File: config.mk
export PLATFORM = asap7
export DESIGN_NAME = input_window_buffer
export DESIGN_NICKNAME = d
export VERILOG_FILES = /design/src/rtl/input_window_buffer.sv
export SDC_FILE = /design/constraint.sdc
export NUM_CORES = 1
export LEC_CHECK = 0
export BUFFER_PORTS_ARGS = -buffer_cell BUFx2_ASAP7_75t_R
export CORE_ASPECT_RATIO = 1.4
export CORE_MARGIN = 2
export CORE_UTILIZATION = 36
export CORNER = TC
export CTS_CLUSTER_DIAMETER = 20
export DETAILED_ROUTE_END_ITERATION = 10
export PLACE_DENSITY = 0.64
export SYNTH_ARGS = -nofsm -noshare
export SYNTH_HDL_FRONTEND = slang
export SYNTH_SLANG_ARGS = --single-unit
File: constraint.sdc
# times in ps, capacitances in fF
create_clock -name clk -period 1143 [get_ports clk]
set_input_delay 57.15 -clock clk [delete_from_list [all_inputs] [get_ports clk]]
set_output_delay 57.15 -clock clk [all_outputs]
set_load 10 [all_outputs]
File: src/rtl/input_window_buffer.sv
// input_window_buffer: circular input window with valid/ready writes, random offset reads and head pops; INPUT_WINDOW_BUFFER_PARITY_EN adds per-word even parity
module input_window_buffer #(
  parameter int DATA_W = 8,
  parameter int DEPTH = 64,
  localparam int AW = $clog2(DEPTH)
) (
  input  logic              clk,
  input  logic              rst,
  input  logic              wr_valid,
  output logic              wr_ready,
  input  logic [DATA_W-1:0] wr_data,
  input  logic              rd_en,
  input  logic [AW-1:0]     rd_offset,
  output logic [DATA_W-1:0] rd_data,
  output logic              rd_valid,
  output logic              rd_oob,
`ifdef INPUT_WINDOW_BUFFER_PARITY_EN
  output logic              rd_perr,
`endif
  input  logic              pop,
  output logic [AW:0]       count,
  output logic              full,
  output logic              empty,
  output logic              err
);
`ifdef INPUT_WINDOW_BUFFER_PARITY_EN
  localparam int MW = DATA_W + 1;
`else
  localparam int MW = DATA_W;
`endif
  localparam logic [AW:0] CAP = (AW+1)'(DEPTH);
  logic [MW-1:0] mem [DEPTH];
  logic [AW-1:0] head, tail;
  logic [MW-1:0] wr_word, rd_word;
  logic wr_acc, pop_eff, rd_hit, perr;
  assign full = count == CAP;
  assign empty = count == '0;
  assign wr_ready = !full;
  assign wr_acc = wr_valid && wr_ready;
  assign pop_eff = pop && !empty;
  assign rd_hit = rd_en && ({1'b0, rd_offset} < count);
  assign rd_word = mem[head + rd_offset];
`ifdef INPUT_WINDOW_BUFFER_PARITY_EN
  assign wr_word = {^wr_data, wr_data};
  assign perr = ^rd_word;
`else
  assign wr_word = wr_data;
  assign perr = 1'b0;
`endif
  // storage is not reset; only committed words are ever read
  always_ff @(posedge clk)
    if (wr_acc) mem[tail] <= wr_word;
  // pointers, occupancy, registered read result and sticky error
  always_ff @(posedge clk) begin
    if (rst) begin
      head <= '0;
      tail <= '0;
      count <= '0;
      rd_data <= '0;
      rd_valid <= 1'b0;
      rd_oob <= 1'b0;
      err <= 1'b0;
    end else begin
      if (wr_acc) tail <= tail + AW'(1);
      if (pop_eff) head <= head + AW'(1);
      count <= count + (AW+1)'(wr_acc) - (AW+1)'(pop_eff);
      if (rd_hit) rd_data <= rd_word[DATA_W-1:0];
      rd_valid <= rd_hit;
      rd_oob <= rd_en && !rd_hit;
      err <= err | (pop && empty) | (rd_en && !rd_hit) | (rd_hit && perr);
    end
  end
`ifdef INPUT_WINDOW_BUFFER_PARITY_EN
  // parity flag travels with the read result
  always_ff @(posedge clk)
    rd_perr <= rst ? 1'b0 : rd_hit && perr;
`endif
endmodule

=== Word-level counts from Yosys, hierarchy flattened ===
Memories as Yosys holds them, arrays and structs flattened. A register that Yosys moved wholly into a read port is not among the register bits.
Cells that the tools add are included.

* Add/sub/neg operators: 5
* Magnitude comparators: 1
* Equal/unequal tests: 1
* Muxes and demuxes: 2
* Bitwise gates (word level): 2
* Reduce and logical (&&, ||, !) cells: 9

{| class="wikitable"
|+ Operators by type and width
! kind !! count
|-
| $add A6 B1 Y6 const B || 2
|-
| $add A7 B1 Y7 || 1
|-
| $eq A7 B7 Y1 const B || 1
|-
| $logic_not A7 Y1 || 1
|-
| $lt A6 B7 Y1 || 1
|-
| $sub A7 B1 Y7 || 1
|-
| $add A6 B6 Y6 || 1
|-
| $logic_and A1 B1 Y1 || 5
|-
| $logic_not A1 Y1 || 3
|-
| $mux W1 || 2
|-
| $or A1 B1 Y1 || 2
|}

* Flip-flop bits (word level): 22
* RAM bits: 512
* Input bits: 19
* Output and inout bits: 21
* Logic and storage cells: 27
* Memories kept: 1

{| class="wikitable"
|+ Memory list
! memory !! depth !! width !! read ports !! clocked after Yosys merged registers in !! write ports !! line !! text
|-
| mem || 64 || 8 || 1 || 1 || 1 || 32 || <nowiki>logic [MW-1:0] mem [DEPTH];</nowiki>
|}

=== Depth between registers and ports, before layout ===
Gate-level depths: netlist of the first run.

* Depth in word-level cells: 5
* Gate-level depth with buffers: 14
* Gate-level depth less buffers: 13

=== Worst setup path before layout of the first run ===
OpenSTA, ideal clock, no wires.

* Kind: register to register
* Start point: register count[1]
* End point: register count[6]
* Setup time: 18.5 ps
* Data arrival time: 452.4 ps
* Required time: 1,124.5 ps
* Slack: 672.1 ps
* Cell stages (with the launch flop): 15
* Buffers on the path: 2
* Clock period less this slack: 470.9 ps
* Path through: DFFHQNx1 BUFx6f AND3x2 AND3x2 BUFx6f INVx6 NAND2x1 XNOR2x2 NOR2x1 FAx1 OR4x1 OR3x1 OA21x2 XNOR2x2 AND2x2

* Cells in the longest elaborated chain, start to end: 5
* Elaborated cells between the ends (all ways): 8
* Those cells by class: 2 x add/sub; 1 x eq/ne; 5 x reduce/logical

{| class="wikitable"
|+ RTL lines
! item !! line !! text
|-
| start, declared || 21 || <nowiki>output logic [AW:0] count,</nowiki>
|-
| start signal, assigned || 66 || <nowiki>count <= count + (AW+1)'(wr_acc) - (AW+1)'(pop_eff);</nowiki>
|-
| $eq A7 B7 Y1 || 36 || <nowiki>assign full = count == CAP;</nowiki>
|-
| net full || 22 || <nowiki>output logic full,</nowiki>
|-
| $logic_not A1 Y1 || 38 || <nowiki>assign wr_ready = !full;</nowiki>
|-
| net wr_ready || 10 || <nowiki>output logic wr_ready,</nowiki>
|-
| $logic_and A1 B1 Y1 || 39 || <nowiki>assign wr_acc = wr_valid && wr_ready;</nowiki>
|-
| $add A7 B1 Y7 || 66 ||
|-
| $sub A7 B1 Y7 || 66 ||
|}

The timed path passes the listed nets, and every way through them passes these cells.
A chain may end at the register's enable or synchronous reset.

=== Worst setup path after layout of the first run ===
* Start point: register head[0]
* End point: register rd_data[0], read port of mem

* Cells in the longest elaborated chain, start to end: 1

{| class="wikitable"
|+ RTL lines
! item !! line !! text
|-
| start, declared || 33 || <nowiki>logic [AW-1:0] head, tail;</nowiki>
|-
| start signal, assigned || 65 || <nowiki>if (pop_eff) head <= head + AW'(1);</nowiki>
|-
| $add A6 B6 Y6 || 42 || <nowiki>assign rd_word = mem[head + rd_offset];</nowiki>
|-
| end, declared || 14 || <nowiki>output logic [DATA_W-1:0] rd_data,</nowiki>
|}

Every way passes these cells.

==> flow_metrics.tcl, run 1 <==
set metrics [dict create \
    cts_root_buf "BUFx8" \
    gp_congestion 0.561 \
    slew_headroom 0.198 \
    cap_violations 0 \
    insertion_delay_ps 102 \
    cts_tree "done" \
    start_util 0.364 \
    drtAntennaViolNets 0 \
    drt_iter0_drc 579 \
    pin_count 40 \
    status "complete, no violations" \
    min_path_type "input port to register" \
    synth_nets 2796 \
    dp_hpwl_um 4770 \
    core_area_um2 996 \
    area_growth_pct 2.52 \
    totalWireLength_um 7910 \
    power_density_nw_per_um2 4180 \
    grt_use_m3 0.153 \
    cts_buffers 27 \
    synth_cells 2772 \
    die_area_um2 1280 \
    finalSetupTns_ps 0 \
    die_x_um 30.8 \
    startpoint_type "register" \
    grt_remaining_overflow 0 \
    layout.cells.most_common "AND2x2" \
    cts_max_level 1 \
    rows 138 \
    avgSynthCellArea_um2 0.131 \
    mappedNetlistArea_um2 363 \
    use_m2 0.171 \
    drt-wirelength-per-cell_um 2.64 \
    fmax_ghz 1.72 \
    ys.warnings.count 1 \
    period_minus_slack_ps 581 \
    drt_first_pass_iters 5 \
    skew_ps 11.6 \
    clockBufferDepth 3 \
    via_per_inst 7.66 \
    fin_nets 2651 \
    n_antenna_cell 0 \
    worst_slew_pin_slew_ps 257 \
    use_m4 0.00870 \
    drive_gt1_frac 0.334 \
    io_buffers 39 \
    cts-resized-gates 0 \
    grt_max_degree 169 \
    cts.reportedPaths.clkPinSlew_ps 20 \
    worstPathMaxFanout 56 \
    grt_usage 0.0711 \
    grt_pass1_vias 20206 \
    setup_ws_ps 562 \
    grt_setup_unrepaired "false" \
    busiest_layer "M2" \
    ys_ff_latch 542 \
    setup.worst_path.end_class "register" \
    drc 0 \
    vias 22924 \
    cp.arrival_ps 663 \
    synth_seq_area_share 0.436 \
    ir_drop_uv 1950 \
    crit_required_ps 1225 \
    dp_slack_ps 574 \
    grt_pass1_wl_um 11700 \
    hold_violations 0 \
    criticalPathCategory "register to register" \
    yosysUniqueCellTypes 37 \
    layout_common_cells "AND2x2 (558), AO21x1 (554), DFFHQNx1 (542), NOR2x1 (519), OA33x2 (128)" \
    drv_slew 0 \
    setup_viol 0 \
    fp.dieH_um 41.6 \
    min_period_over_period 0.508 \
    leakage_nw 355 \
    clock_sinks 542 \
]
-- timing repair --
action	in CTS	in global routing
setup buffers	0	0
hold buffers	6	0
hold endpoints to repair	5	0
-- layout make-up --
| type | count | area (um2) |
|---|---|---|
| multi-input cells | 1951 | 184 |
| inverters | 42 | 1.92 |
| repair buffers | 63 | 5.67 |
| clock buffers | 36 | 10.6 |
| fillers | 4761 | 624 |
| flip-flops and latches | 542 | 158 |
| well taps | 346 | 10.1 |
| clock inverters | 12 | 1.84 |
-- worst paths after layout --
kind                                    to  slack (ps)  depth (start not counted)        from
worst max-delay path            rd_data[0]         562                         12     head[0]
worst min-delay path              rd_valid           9                          3         rst
worst max register to register  rd_data[0]         562                         12     head[0]
worst min register to register  rd_data[4]          65                          1  rd_data[4]
-- critical path, stage by stage (launching register included) --
cell and delay [ps]:
DFFHQNx1 71, INVx1 13, AND2x2 24, FAx1 27
FAx1 80, INVx1 29, NAND2x1 35, BUFx3 63
OA33x2 68, AO21x1 30, AND4x1 24, AO221x1 35
AOI21x1 13
-- synthesized netlist by cell type, drive strengths merged --
cell type / n / area, um2
AND4: 19 / 1.94
OA22: 2 / 0.292
OA211: 1 / 0.117
OR2: 6 / 0.525
AO21: 581 / 51.2
AOI21: 12 / 1.40
NOR2: 519 / 45.4
AO31: 2 / 0.467
OAI22: 1 / 0.146
DFFHQN: 542 / 158
AND3: 31 / 2.87
NAND2: 12 / 1.05
XNOR2: 13 / 2.08
XOR2: 4 / 0.642
FA: 5 / 1.02
AO222: 1 / 0.175
AND5: 4 / 0.467
AO221: 9 / 1.31
AOI211: 1 / 0.175
OA21: 6 / 0.612
OR5: 1 / 0.117
AND2: 577 / 51.6
OA33: 128 / 18.7
OR3: 13 / 1.14
INV: 42 / 1.92
BUF: 237 / 19.0
OAI21: 2 / 0.233
OR4: 1 / 0.102
-- power by group --
part / switching [mW] / internal, mW / leakage (nW) / total [mW]
clock network: 0.202 / 0.203 / 18.1 / 0.405
logic: 0.261 / 0.230 / 220 / 0.491
registers: 0.0328 / 0.626 / 116 / 0.659
total: 0.496 / 1.06 / 355 / 1.55
-- flip-flops by register name, indices dropped and copies added (netlist names) --
register,flops
mem,512
count,7
rd_oob,1
rd_valid,1
head,6
rd_data,8
err,1
tail,6
-- metrics by stage --
step | hold WS [ps] | util | cells | area (um2) | total power, mW
after global placement | 63.7 | 0.360 | 2936 | 358 | 1.16
final | 8.80 | 0.373 | 2992 | 372 | 1.55
after detailed placement | 62.1 | 0.360 | 2936 | 358 | 1.16
after global routing | 2.39 | 0.373 | 2992 | 372 | 1.59
after floorplan | 51.4 | - | 2772 | 363 | 1.10
after CTS | 1.71 | 0.373 | 2990 | 371 | 1.55
-- metal layers --
layer / vias up / routed length [um]
M6: 0 / 13
M5: 2 / 108
M3: 989 / 3950
M2: 12849 / 3330
M4: 72 / 512
M1: 9012 / -
M7: - / 0
-- cell families after synthesis --
kind of cell,synth area share
compound gates,0.206
xor+xnor,0.00752
fa+ha+maj,0.00281
buf+inv,0.0577
flops,0.436
simple gates,0.290
Power figures use the tool's default switching activity.
==> inputs of run 2 (changes only) <==
--- a/config.mk
+++ b/config.mk
@@ -12,7 +12,7 @@
 export CORNER = TC
 export CTS_CLUSTER_DIAMETER = 20
 export DETAILED_ROUTE_END_ITERATION = 10
-export PLACE_DENSITY = 0.64
+export PLACE_DENSITY = 0.66
 export SYNTH_ARGS = -nofsm -noshare
 export SYNTH_HDL_FRONTEND = slang
 export SYNTH_SLANG_ARGS = --single-unit
==> constraint.sdc (replaced) <==
# times in ps, capacitances in fF
create_clock -name clk -period 500 [get_ports clk]
set_input_delay 25 -clock clk [delete_from_list [all_inputs] [get_ports clk]]
set_output_delay 25 -clock clk [all_outputs]
set_load 10 [all_outputs]
==> run 2 against run 1 <==
Largest power group unchanged; clock power is 120% higher; clock-buffer cell count is 4 higher; via count is 0.60% higher; die area stayed put; combinational power is 130% higher; sequential share of layout area is 0.19 points lower; critical path depth is 1 higher; global-route usage hardly changed; clock skew is 0.086 ps lower; highest routed layer is now M5.
==> flow_metrics.tcl, run 2 (same netlist as run 1, synthesis figures left out) <==
set metrics [dict create \
    drc 0 \
    place_area_um2 361 \
    cts_buffers 27 \
    io_buffers 39 \
    area_growth_pct 2.99 \
    grt_pass1_vias 20614 \
    power_frac_comb 0.323 \
    fp.dieH_um 41.6 \
    grt_remaining_overflow 0 \
    die_area_um2 1280 \
    totalWireLength_um 7880 \
    cts_max_level 1 \
    p_switching_mw 1.14 \
    drt-wirelength-per-cell_um 2.61 \
    reg_top3 "mem: 512 flops, rd_data: 8 flops, count: 7 flops" \
    layout_common_cells "AND2x2 (558), AO21x1 (554), DFFHQNx1 (542), NOR2x1 (519), OA33x2 (128)" \
    switching_share 0.320 \
    drt_iter0_drc 584 \
    p_seq_frac 0.421 \
    crit_required_ps 580 \
    skew_ps 11.5 \
    start_util 0.364 \
    status "complete, no violations" \
    gp_congestion 0.556 \
    cap_violations 0 \
    grt_setup_unrepaired "false" \
    worstPathMaxFanout 16 \
    cpMostUsedCell "FAx1" \
    top_register "mem" \
    cts.reportedPaths.clkPinSlew_ps 19 \
    criticalPathCategory "register to register" \
    grt_max_degree 74 \
    drive_gt1_frac 0.341 \
    grt_usage 0.0715 \
    drt_first_pass_iters 4 \
    rows 138 \
    drtAntennaViolNets 0 \
    core_area_um2 996 \
    fin_nets 2678 \
    via_per_inst 7.64 \
    setup_viol 0 \
    fmax_ghz 2.11 \
    p_int_mw 2.42 \
    leakage_nw 358 \
    clockBufferDepth 3 \
    p_clk_frac 0.256 \
    crit_start "head[1]" \
    utilization 0.375 \
    power_density_nw_per_um2 9510 \
    r2r_slack_ps 25 \
    vias 23061 \
    totalPowerFinal_mw 3.55 \
    n_antenna_cell 0 \
    setup.worst_path.end_class "register" \
    startpoint_type "register" \
    insertion_delay_ps 101 \
    finalSetupTns_ps 0 \
    cp.arrival_ps 555 \
    path_buf_inv 4 \
    grt_pass1_wl_um 11900 \
    r2r-start "head[1]" \
    dp_hpwl_um 5000 \
    fin_area_um2 374 \
    clock_sinks 542 \
    period_minus_slack_ps 475 \
    die_x_um 30.8 \
    largest_reg_flops 512 \
    layout.cells.most_common "AND2x2" \
    slew_headroom 0.242 \
    drv_slew 0 \
    pin_count 40 \
    critPathSlowestCell "DFFHQNx1" \
    hold_violations 0 \
    fill_cells 4624 \
    hold_start "rd_offset[5]" \
    min_path_type "input port to register" \
    worst_slew_pin_slew_ps 242 \
    min_period_over_period 0.949 \
    cts_root_buf "BUFx8" \
    critPathTopFamily "adder cells" \
    cp_slowest_stage_delay_ps 61 \
    cts_tree "done" \
    ir_drop_uv 4180 \
    crit_chain "INVx1 > FAx1 > FAx1 > INVx1 > FAx1 > FAx1 > BUFx3 > INVx1 > OR2x4 > AO21x1 > AND4x1 > AO221x1 > AOI21x1" \
]
run 2: worst paths after layout:
kind                      to  depth (start not counted)
setup reg to reg  rd_data[2]                         13
hold reg to reg   rd_data[5]                          1
hold / removal        rd_oob                          6
setup / recovery  rd_data[2]                         13
run 2: power groups by stage:
| stage | Combinational [mW] | Sequential (mW) | Clock (mW) |
|---|---|---|---|
| 3_5_place_dp | 1.14 | 1.54 | 0 |
| 5_1_grt | 1.19 | 1.50 | 0.951 |
| 3_3_place_gp | 1.14 | 1.54 | 0 |
| 4_1_cts | 1.15 | 1.50 | 0.918 |
| 6_report | 1.15 | 1.50 | 0.910 |
| 2_1_floorplan | 0.983 | 1.53 | 0 |
run 2: repair_timing:
item	4_1_cts	5_1_grt
hold endpoints to repair	15	0
hold buffers	14	0
gates resized for setup	1	1
pin swaps	0	1
setup buffers	0	1
endpoints found under the setup margin	8	8
gates cloned	0	0
run 2: layer usage:
layer | track usage | wire length, um | vias up
M7 | 0 | 0 | -
M6 | 0 | 0 | 0
M5 | 0.0110 | 136 | 0
M4 | 0.0110 | 652 | 63
M3 | 0.155 | 3970 | 1099
M2 | 0.167 | 3120 | 12832
M1 | - | - | 9067
run 2: final cells by class:
cell class                 count  area [um2]  area share
multi-input combinational   1951         184       0.492
sequential                   542         158       0.423
clock buffer                  40        10.7      0.0287
tap                          346        10.1      0.0270
timing repair buffer          90        7.98      0.0213
inverter                      42        1.92     0.00515
clock inverter                 8       0.977     0.00261
run 2: per-stage QoR:
stage          hold slack (ps)  setup WS [ps]  instances
3_5_place_dp              51.0           5.62       2956
4_1_cts                   1.09           2.59       3018
3_3_place_gp              50.7           18.1       2956
6_report                  7.44           25.4       3019
2_1_floorplan             26.9           29.1       2772
5_1_grt                   5.34           1.69       3019
run 2: worst register-to-register path: stages, from the launching register on:
cell      delay [ps]
DFFHQNx1          61
INVx1             27
FAx1              31
FAx1              31
INVx1             21
FAx1              32
FAx1              50
BUFx3             28
INVx1             16
OR2x4             48
AO21x1            40
AND4x1            25
AO221x1           33
AOI21x1           14
==> inputs of run 3 (changes only) <==
--- a/config.mk
+++ b/config.mk
@@ -7,7 +7,6 @@
 export LEC_CHECK = 0
 export BUFFER_PORTS_ARGS = -buffer_cell BUFx2_ASAP7_75t_R
 export CORE_ASPECT_RATIO = 1.4
-export CORE_MARGIN = 2
 export CORE_UTILIZATION = 36
 export CORNER = TC
 export CTS_CLUSTER_DIAMETER = 20
==> run 3 against run 2 <==
Sequential power is essentially flat; final area is essentially flat; die area shrank 11%; critical path depth shrank 2; core utilization shrank 0.058 points; highest routed layer unchanged; final cell count is essentially flat.
==> flow_metrics.tcl, run 3 (same netlist as run 1, synthesis figures left out) <==
set metrics [dict create \
    status "complete, no violations" \
    largest_reg_flops 512 \
    power_density_nw_per_um2 9490 \
    drive_gt1_frac 0.342 \
    clock_sinks 542 \
    die_area_um2 1140 \
    ir_drop_uv 3510 \
    top_register "mem" \
    reg_top3 "mem: 512 flops, rd_data: 8 flops, count: 7 flops" \
    dp.cells 2959 \
    cp_slowest_stage_delay_ps 107 \
    cts_root_buf "BUFx8" \
    area_growth_pct 3.04 \
    setup_ws_ps 8.27 \
    fill_cells 4647 \
    hold_violations 0 \
    crit_required_ps 589 \
    cap_violations 0 \
    n_antenna_cell 0 \
    fin_nets 2682 \
    dp_slack_ps 15.8 \
    via_per_inst 7.66 \
    cts.reportedPaths.clkPinSlew_ps 21 \
    min_path_cells 4 \
    slew_headroom 0.274 \
    vias 23148 \
    worst_slew_pin_slew_ps 232 \
    insertion_delay_ps 105 \
    setup.worst_path.end_class "register" \
    cts_tree "done" \
    cts_buffers 26 \
    min_path_type "input port to register" \
    drtAntennaViolNets 0 \
    io_buffers 39 \
    fmax_ghz 2.03 \
    leakage_nw 358 \
    cp.arrival_ps 581 \
    worstPathMaxFanout 16 \
    die_x_um 28.8 \
    drt_first_pass_iters 4 \
    criticalPathCategory "register to register" \
    grt_pass1_vias 20630 \
    cts_max_level 1 \
    drv_slew 0 \
    grt_max_degree 99 \
    m2Wirelength_um 3140 \
    wl_m3_um 4080 \
    wl_m4_um 581 \
    worst_hold_slack_ps 3.49 \
    drc 0 \
    drt_iter0_drc 578 \
    layout.cells.most_common "AND2x2" \
    crit_chain "INVx1 > FAx1 > FAx1 > INVx1 > FAx1 > NAND2x1 > BUFx3 > AO21x1 > AND4x1 > AO221x1 > AOI21x1" \
    layout_common_cells "AND2x2 (558), AO21x1 (554), DFFHQNx1 (542), NOR2x1 (519), OA33x2 (128)" \
    grt_pass1_wl_um 11900 \
    utilization 0.375 \
    finalSetupTns_ps 0 \
    critPathSlowestCell "FAx1" \
    cpMostUsedCell "FAx1" \
    min_period_over_period 0.983 \
    pin_count 40 \
    clockBufferDepth 3 \
    totalWireLength_um 7910 \
    startpoint_type "register" \
    gp_congestion 0.573 \
    skew_ps 14.3 \
    fp.dieH_um 39.6 \
    r2r_cells 11 \
    start_util 0.363 \
    period_minus_slack_ps 492 \
    grt_usage 0.0813 \
    rows 138 \
    setup_viol 0 \
    dp_hpwl_um 5000 \
    drt-wirelength-per-cell_um 2.62 \
    core_area_um2 998 \
    grt_remaining_overflow 0 \
    routed.top_layer "M5" \
    finalNonFillerCells 3022 \
    r2r_slack_ps 8 \
]
run 3: cell types whose count changed in the layout (fill, tap and decap cells not counted), moves of 2 or more:
cell / previous run / this run
BUFx3: 22 / 27
BUFx6f: 15 / 11
BUFx4f: 1 / 3
INVx5: 0 / 2
INVx6: 3 / 1
run 3: metrics by stage:
step	area, um2	total power, mW
6_report	374	3.55
5_1_grt	374	3.63
4_1_cts	374	3.56
3_5_place_dp	361	2.68
3_3_place_gp	361	2.68
2_1_floorplan	363	2.52
run 3: final cells by class:
| cell class | count | area [um2] | share of cell area |
|---|---|---|---|
| multi-input cells | 1951 | 184 | 0.492 |
| flip-flops and latches | 542 | 158 | 0.423 |
| clock buffers | 39 | 10.7 | 0.0287 |
| well taps | 346 | 10.1 | 0.0270 |
| repair buffers | 95 | 8.25 | 0.0221 |
| inverters | 42 | 1.92 | 0.00515 |
| clock inverters | 7 | 0.875 | 0.00234 |
run 3: worst max-delay path, delay by kind of cell (launching register included):
kind | cells | cell delay (ps)
and+or+nand+nor | 2 | 77
DFF | 1 | 63
AOI/OAI and AO/OA | 3 | 76
adders and majority gates | 3 | 168
buffers and inverters | 3 | 87
run 3: per-layer routing:
metal	up-vias	GRT usage
M1	9072	-
M2	12872	0.192
M3	1116	0.179
M4	88	0.0104
M5	0	0.0105
M6	0	0
M7	-	0
run 3: what timing repair did:
action                                  CTS  global route
endpoints found under the setup margin    0             8
setup buffers                             0             0
resized for setup                         0             2
hold buffers                             17             0
hold endpoints to repair                 49             0
run 3: path summary, 6_finish.rpt:
check,start,endpoint
worst max register to register,head[1],rd_data[5]
worst max-delay path,head[1],rd_data[5]
worst min-delay path,wr_data[0],mem[13][0]
worst min register to register,head[1],head[2]
run 3: report_power, final:
| part | total, mW | internal [mW] | switching, mW |
|---|---|---|---|
| Combinational | 1.14 | 0.528 | 0.616 |
| Clock | 0.906 | 0.462 | 0.445 |
| Sequential | 1.49 | 1.43 | 0.0656 |
| Total | 3.55 | 2.42 | 1.13 |
